`src/rtl/depacketization.sv`:
```
// Flit-to-word depacketizer: strips the flit type field, marks packet boundaries,
// tracks packet length and counts delivered packets behind a one-entry output register.
module depacketization #(
    parameter int FLIT_DATA_WIDTH = 32,
    parameter int FLIT_TYPE_WIDTH = 2,
    parameter int FLIT_WIDTH      = FLIT_DATA_WIDTH + FLIT_TYPE_WIDTH
) (
    input  logic                       clk,
    input  logic                       rst,
    input  logic [FLIT_WIDTH-1:0]      flit,
    input  logic                       valid,
    output logic                       ready,
    output logic [FLIT_DATA_WIDTH-1:0] out_data,
    output logic                       out_valid,
    input  logic                       out_ready,
    output logic                       out_sop,
    output logic                       out_eop,
    output logic [7:0]                 out_len,
    output logic                       err,
    output logic [15:0]                pkt_count
);

    typedef enum logic [1:0] {
        FT_BODY   = 2'b00,
        FT_HEAD   = 2'b01,
        FT_TAIL   = 2'b10,
        FT_SINGLE = 2'b11
    } flit_type_e;

    typedef enum logic {
        IDLE,
        INPKT
    } state_e;

    state_e                     state_q, state_d;
    logic [7:0]                 len_q, len_d;
    logic [FLIT_DATA_WIDTH-1:0] data_q, data_d;
    logic                       valid_q, valid_d;
    logic                       sop_q, sop_d;
    logic                       eop_q, eop_d;
    logic [7:0]                 out_len_q, out_len_d;
    logic                       err_q, err_d;
    logic [15:0]                pkt_count_q, pkt_count_d;

    logic [FLIT_TYPE_WIDTH-1:0] type_field;
    flit_type_e                 flit_type;
    logic                       accept;
    logic                       transfer;
    logic [7:0]                 len_inc;
    logic                       emit;
    logic                       emit_sop;
    logic                       emit_eop;
    logic [7:0]                 emit_len;

    assign type_field = flit[FLIT_WIDTH-1:FLIT_DATA_WIDTH];
    assign flit_type  = flit_type_e'(type_field[1:0]);

    // The output register may be refilled in the same cycle it drains.
    assign ready    = !valid_q || out_ready;
    assign accept   = valid && ready;
    assign transfer = valid_q && out_ready;
    assign len_inc  = (len_q == 8'hFF) ? 8'hFF : len_q + 8'd1;

    always_comb begin
        // NOTE: every signal gets a default before any branch, so no path can leave one unassigned and infer a latch.
        state_d     = state_q;
        len_d       = len_q;
        data_d      = data_q;
        valid_d     = valid_q;
        sop_d       = sop_q;
        eop_d       = eop_q;
        out_len_d   = out_len_q;
        err_d       = 1'b0;
        pkt_count_d = pkt_count_q;
        emit        = 1'b0;
        emit_sop    = 1'b0;
        emit_eop    = 1'b0;
        emit_len    = 8'd1;

        if (transfer) begin
            valid_d = 1'b0;
            if (eop_q) begin
                pkt_count_d = pkt_count_q + 16'd1;
            end
        end

        if (accept) begin
            unique case (state_q)
                IDLE: begin
                    unique case (flit_type)
                        FT_HEAD: begin
                            emit     = 1'b1;
                            emit_sop = 1'b1;
                            state_d  = INPKT;
                        end
                        FT_SINGLE: begin
                            emit     = 1'b1;
                            emit_sop = 1'b1;
                            emit_eop = 1'b1;
                        end
                        default: err_d = 1'b1;
                    endcase
                end
                INPKT: begin
                    unique case (flit_type)
                        FT_BODY: begin
                            emit     = 1'b1;
                            emit_len = len_inc;
                        end
                        FT_TAIL: begin
                            emit     = 1'b1;
                            emit_eop = 1'b1;
                            emit_len = len_inc;
                            state_d  = IDLE;
                        end
                        FT_HEAD: begin
                            // Restart: the unterminated packet is abandoned, never counted.
                            err_d    = 1'b1;
                            emit     = 1'b1;
                            emit_sop = 1'b1;
                        end
                        FT_SINGLE: begin
                            err_d    = 1'b1;
                            emit     = 1'b1;
                            emit_sop = 1'b1;
                            emit_eop = 1'b1;
                            state_d  = IDLE;
                        end
                    endcase
                end
            endcase
        end

        if (emit) begin
            valid_d   = 1'b1;
            data_d    = flit[FLIT_DATA_WIDTH-1:0];
            sop_d     = emit_sop;
            eop_d     = emit_eop;
            len_d     = emit_len;
            out_len_d = emit_len;
        end
    end

    always_ff @(posedge clk) begin
        // NOTE: non-blocking assignments so every register samples pre-edge values, whatever the statement order.
        if (rst) begin
            state_q     <= IDLE;
            len_q       <= 8'd0;
            data_q      <= '0;
            valid_q     <= 1'b0;
            sop_q       <= 1'b0;
            eop_q       <= 1'b0;
            out_len_q   <= 8'd0;
            err_q       <= 1'b0;
            pkt_count_q <= 16'd0;
        end else begin
            state_q     <= state_d;
            len_q       <= len_d;
            data_q      <= data_d;
            valid_q     <= valid_d;
            sop_q       <= sop_d;
            eop_q       <= eop_d;
            out_len_q   <= out_len_d;
            err_q       <= err_d;
            pkt_count_q <= pkt_count_d;
        end
    end

    assign out_data  = data_q;
    assign out_valid = valid_q;
    assign out_sop   = sop_q;
    assign out_eop   = eop_q;
    assign out_len   = out_len_q;
    assign err       = err_q;
    assign pkt_count = pkt_count_q;

endmodule

```
`config.mk`:
```
export PLATFORM = asap7
export DESIGN_NAME = depacketization
export DESIGN_NICKNAME = d
export VERILOG_FILES = /design/src/rtl/depacketization.sv
export SDC_FILE = /design/constraint.sdc
export NUM_CORES = 1
export LEC_CHECK = 0
export BUFFER_PORTS_ARGS = -buffer_cell BUFx4_ASAP7_75t_R
export CAP_MARGIN = 20
export CORE_AREA = 2.5 2.5 12.1 12.3
export CORNER = TC
export CTS_CLUSTER_DIAMETER = 25
export DETAILED_ROUTE_END_ITERATION = 16
export DIE_AREA = 0 0 14.6 14.8
export GPL_ROUTABILITY_DRIVEN = 1
export PLACE_DENSITY = 0.74
export SLEW_MARGIN = 10
export SYNTH_ARGS = -nofsm -noshare
export SYNTH_HDL_FRONTEND = slang
export SYNTH_SLANG_ARGS = --single-unit
```
`constraint.sdc`:
```
# times in ps, capacitances in fF
create_clock -name clk -period 220 [get_ports clk]
set_input_delay 66 -clock clk [delete_from_list [all_inputs] [get_ports clk]]
set_output_delay 66 -clock clk [all_outputs]
set_load 2 [all_outputs]
```
==> flow_metrics.tcl, run 1 <==
set metrics [dict create \
    grt_max_degree 23 \
    firstDrtPassIters 4 \
    path_depth 3 \
    core.rowCount 35 \
    startpoint_type "flip-flop" \
    port_buffers 98 \
    crit_family "flip-flops" \
    r2r_cells 7 \
    wl_per_cell_um 2.03 \
    grtUsageTotal 0.0694 \
    worstMarginPinSlew_ps 48.9 \
    status "complete, but fails checks" \
    h-tree-depth 3 \
    wirelength_m2_um 451 \
    period_needed_ps 256 \
    dr_wl_m4_um 162 \
    path_cells "BUFx3, OR2x2, BUFx6f" \
    ys_warn_count 1 \
    grt_pass1_vias 3710 \
    irDropWorstVdd_v 0.00394 \
    drv_slew 0 \
    ys_types 33 \
    hold_viol_final 0 \
    violations "negative setup slack" \
    highest-signal-layer "M5" \
    preCtsSetupSlack_ps -33.4 \
    end_kind "output port" \
    hold_depth 2 \
    fp.dieH_um 14.8 \
    max_cap_viol_count 0 \
    area_growth_pct 78.0 \
    die-width_um 14.6 \
    insertion_delay_ps 62 \
    grt_overflow 0 \
    placedCellCount 516 \
    grt_pass1_wl_um 1900 \
    cp_data_arrival_time_ps 190 \
    numCtsBuffers 9 \
    ioPinCount 99 \
    drt_iter0_markers 76 \
    cts_tree "built" \
    clk_pin_slew_ps 33 \
    ant_nets 0 \
    syn-num-nets 355 \
    finalSetupViolations 113 \
    gp_congestion 0.557 \
    crit_type "flip-flop to output port" \
    die_area_um2 216 \
    instances_no_fill 632 \
    layout_setup_ws_ps -36.5 \
    clock_skew_ps 6.70 \
    seq_area_frac_synth 0.443 \
    fin_crit_sh 1.17 \
    required_ps 154 \
    vias_per_cell 6.09 \
    synth_cells 317 \
    wirelength_um 1290 \
    drcViolationCount 0 \
    slowest_stage "DFFHQNx1" \
    hpwl_um 840 \
    crit_buf_inv 2 \
    num_vias 3852 \
    total_power_w 0.000792 \
    clk_path_buf_depth 2 \
    holdBufCountCts 0 \
    syn-cell-area_um2 40.2 \
    ys_seq_elements 61 \
    layout.nets 595 \
    hold_class "input pin to flip-flop" \
    layout-drive-gt1-share 0.678 \
    avgSynthCellArea_um2 0.127 \
    power_density_mw_per_mm2 11100 \
    core_um2 90.3 \
    rsz0062_at_grt "yes" \
    worstPathMaxFanout 2 \
    slew_headroom 0.847 \
    diodes 0 \
    cts_root_buf "BUFx2" \
    slowest_delay_ps 61 \
    leakagePower_nw 87.1 \
    start_util 0.445 \
    fmax_ghz 3.90 \
    wl_m3_um 601 \
    clkSinkCount 61 \
]
cells by family after synthesis:
| kind of cell | count (synthesis) | synth area share |
|---|---|---|
| and+or+nand+nor | 97 | 0.228 |
| DFF | 61 | 0.443 |
| buffers and inverters | 86 | 0.110 |
| AOI/OAI and AO/OA | 70 | 0.207 |
| xor gates and xnor gates | 3 | 0.0120 |
worst reg2reg max path: stages, from the launching register on:
cell	delay (ps)
DFFHQNx1	62
BUFx3	24
OA21x2	30
OAI21x1	24
BUFx6f	27
BUFx24	29
NAND2x2	14
OA211x2	26
cell type report:
cell class / instances / area [µm²]
clock buffers: 14 / 1.33
clock inverters: 2 / 0.146
fillers: 400 / 18.8
inverters: 67 / 3.31
multi-input cells: 171 / 20.5
flip-flops and latches: 61 / 17.8
well taps: 70 / 2.04
repair buffers: 247 / 26.4
path summary, 6_finish.rpt:
check	slack, ps	to	startpoint
worst max-delay path	-36	ready	out_valid
worst min-delay path	38	out_data[14]	flit[14]
worst max register to register	-28	out_data[23]	out_valid
worst min register to register	66	out_sop	out_sop
placed cells by master, fill, tap and decap left out, drive strengths merged, types with 2 or more instances in the layout:
cell type  Yosys  final
AND2           3      3
AND3          14     14
AND4           3      3
AO21           9      9
AO221          2      2
AO32           2      2
AOI21          4      4
BUF           19    261
DFFHQN        61     61
INV           67     69
NAND2         38     38
NOR2           5      5
NOR3           3      3
OA21           5      5
OA211         33     33
OAI21          9     10
OR2            8      8
OR3            9      9
OR4            5      5
OR5            8      8
XNOR2          2      2
flip-flops by register name, summed over array words and instances, names as in the netlist:
| register | cells |
|---|---|
| err | 1 |
| state_q | 1 |
| out_eop | 1 |
| out_valid | 1 |
| pkt_count | 16 |
| out_data | 32 |
| out_sop | 1 |
| out_len | 8 |
layer usage:
| metal | vias to the layer above | track usage |
|---|---|---|
| M1 | 1534 | - |
| M5 | 0 | 0.0295 |
| M3 | 257 | 0.131 |
| M2 | 2009 | 0.143 |
| M6 | 0 | 0 |
| M4 | 52 | 0.0361 |
| M7 | - | 0 |
timing repair:
item / CTS / global route
pin swaps: 25 / 13
setup endpoints to repair: 115 / 120
resized for setup: 127 / 21
gates cloned: 7 / 2
hold endpoints to repair: 0 / 0
setup buffers: 70 / 25
through the flow:
stage / util / area [µm²] / hold WS, ps / setup TNS [ps]
after floorplan: - / 42.6 / 62.7 / -510
after global placement: 0.636 / 57.4 / 65.9 / -1310
after detailed placement: 0.636 / 57.4 / 66.2 / -1412
after CTS: 0.768 / 69.3 / 36.2 / -1518
after global routing: 0.791 / 71.5 / 30.7 / -2584
final: 0.791 / 71.5 / 38.3 / -1571
where the power goes:
part	internal (W)	total, W	switching [W]
clock	0.0000962	0.000218	0.000122
sequential	0.000347	0.000357	0.00000927
combinational	0.000130	0.000217	0.0000877
total	0.000573	0.000792	0.000219
synthesized netlist by cell type:
master    number  area [µm²]
OR3x2          1       0.102
AO32x1         2       0.233
DFFHQNx1      61        17.8
OR5x1          8       0.933
AND3x2         1       0.102
OA211x2       33        3.85
OA21x2         5       0.510
OR4x1          5       0.510
BUFx2         13       0.948
AND2x2         3       0.262
XNOR2x2        2       0.321
AOI211x1       1       0.175
AOI21x1        4       0.467
AND4x1         3       0.306
NOR3x1         3       0.481
NOR2x1         5       0.437
AOI221x1       1       0.204
AO21x1         9       0.787
OA31x2         1       0.219
NAND2x1       38        3.32
XOR2x2         1       0.160
NAND3x1        1       0.160
OR2x2          8       0.700
OAI22x1        1       0.146
AO22x1         1       0.131
BUFx4f         1       0.117
OR3x1          8       0.700
AO221x1        2       0.292
OAI21x1        9        1.05
AND3x1        13        1.14
AO31x2         1       0.233
BUFx3          5       0.437
INVx1         67        2.93
Note: power is estimated with default switching activity, not from simulation.
==> run 2, diff against run 1 <==
--- a/config.mk
+++ b/config.mk
@@ -10,4 +10,5 @@
 export CORE_AREA = 2.5 2.5 12.1 12.3
 export CORNER = TC
+export CTS_BUF_LIST = BUFx16f_ASAP7_75t_R
 export CTS_CLUSTER_DIAMETER = 25
 export DETAILED_ROUTE_END_ITERATION = 16
==> constraint.sdc (replaced) <==
# times in ps, capacitances in fF
create_clock -name clk -period 220 [get_ports clk]
set_input_delay 0 -clock clk [delete_from_list [all_inputs] [get_ports clk]]
set_output_delay 0 -clock clk [all_outputs]
set_load 2 [all_outputs]
==> flow_metrics.tcl, run 2 (same netlist as run 1, synthesis figures left out) <==
set metrics [dict create \
    final_cell_mix "BUFx4, INVx1, DFFHQNx1" \
    fin_crit_sh 1.04 \
    critPathLaunch "out_valid" \
    hold_class "input pin to flip-flop" \
    cp_data_arrival_time_ps 260 \
    h-tree-depth 3 \
    cts_root_buf "BUFx16f" \
    r2r_start "out_valid" \
    ioPinCount 99 \
    hpwl_um 825 \
    wl_per_cell_um 1.96 \
    grt_max_degree 31 \
    n_fill_cell 427 \
    slew_headroom 0.810 \
    final_common_cell "BUFx4" \
    clk_path_buf_depth 2 \
    die_area_um2 216 \
    area_growth_pct 55.8 \
    drcViolationCount 0 \
    grt_overflow 0 \
    wirelength_um 1100 \
    startpoint_type "flip-flop" \
    core_um2 90.3 \
    layout-drive-gt1-share 0.569 \
    die-width_um 14.6 \
    grtUsageTotal 0.0609 \
    dpl_cell_area_um2 55.9 \
    clock_skew_ps 4.68 \
    diodes 0 \
    largest_register_ffs 32 \
    hold_start "out_ready" \
    finalSetupViolations 31 \
    layout_setup_ws_ps -8.40 \
    clk_pin_slew_ps 10 \
    gp_congestion 0.525 \
    drt_iter0_markers 93 \
    firstDrtPassIters 5 \
    hold_viol_final 0 \
    numCtsBuffers 9 \
    max_cap_viol_count 0 \
    period_needed_ps 228 \
    end_kind "flip-flop" \
    crit_type "flip-flop to flip-flop" \
    fp.dieH_um 14.8 \
    insertion_delay_ps 47 \
    rsz0062_at_grt "yes" \
    clkSinkCount 61 \
    grt_pass1_vias 3383 \
    cts_tree "built" \
    leakagePower_nw 65.5 \
    ant_nets 0 \
    violations "negative setup slack" \
    fmax_ghz 4.38 \
    worstMarginPinSlew_ps 60.7 \
    layout.nets 523 \
    grt_pass1_wl_um 1690 \
    worstPathMaxFanout 29 \
    required_ps 252 \
    status "complete, but fails checks" \
    start_util 0.445 \
    power_density_mw_per_mm2 15400 \
    drv_slew 0 \
    vias_per_cell 6.16 \
    port_buffers 98 \
    num_vias 3448 \
    core.rowCount 35 \
    irDropWorstVdd_v 0.00821 \
    total_power_w 0.000964 \
    stdcell_area_um2 62.6 \
]
run 2: changes by cell type in the layout (fill, tap and decap cells not counted), sizes merged:
cell   previous run  this run
BUF             261       185
INV              69        74
OAI21            10         9
run 2: final timing paths:
path / endpoint / cells past startpoint / slack (ps)
hold reg to reg: pkt_count[13] / 1 / 68
setup reg to reg: out_data[18] / 5 / -8
setup / recovery: out_data[18] / 5 / -8
hold / removal: pkt_count[0] / 3 / 4
run 2: layer usage:
metal	routed length, µm	up-vias	global-route usage
M5	52	0	0.0212
M1	-	1389	-
M6	0	0	0
M2	393	1775	0.122
M7	0	-	0
M3	487	234	0.113
M4	164	50	0.0426
run 2: report_power, final:
group	total (W)	internal [W]	leakage (nW)	switching [W]
clock	0.000440	0.000288	4.99	0.000152
combinational	0.000153	0.0000897	46.9	0.0000637
sequential	0.000370	0.000355	13.6	0.0000158
total	0.000964	0.000732	65.5	0.000231
run 2: timing repair:
action	CTS	global route
hold buffers	39	0
endpoints found under the setup margin	17	46
hold endpoints to repair	41	0
setup buffers	1	1
cloned	0	1
pin swaps	7	6
gates resized for setup	3	3
run 2: worst max-delay path: stages, from the launching register on:
cell      delay (ps)
DFFHQNx1          58
OA21x2            32
OAI21x1           25
BUFx10            42
NAND2x2           19
OA211x2           27
run 2: area by class of cell:
cell class	count	area, µm²	area share
clock buffers	9	2.89	0.0461
clock inverters	7	0.423	0.00676
inverters	67	2.93	0.0468
multi-input cells	170	19.9	0.317
flip-flops and latches	61	17.8	0.284
well taps	70	2.04	0.0326
repair buffers	176	16.7	0.266
run 2: metrics by stage:
step	worst slack [ps]	hold WS, ps	TNS (ps)	std cells	utilization
finish	-8.40	4.30	-97.7	560	0.693
global route	-13.0	4.88	-257	560	0.693
CTS	-5.96	3.36	-32.9	558	0.690
detailed placement	-13.0	33.3	-116	502	0.618
global placement	-9.96	33.8	-50.1	502	0.618
floorplan	-21.8	11.5	-510	317	-
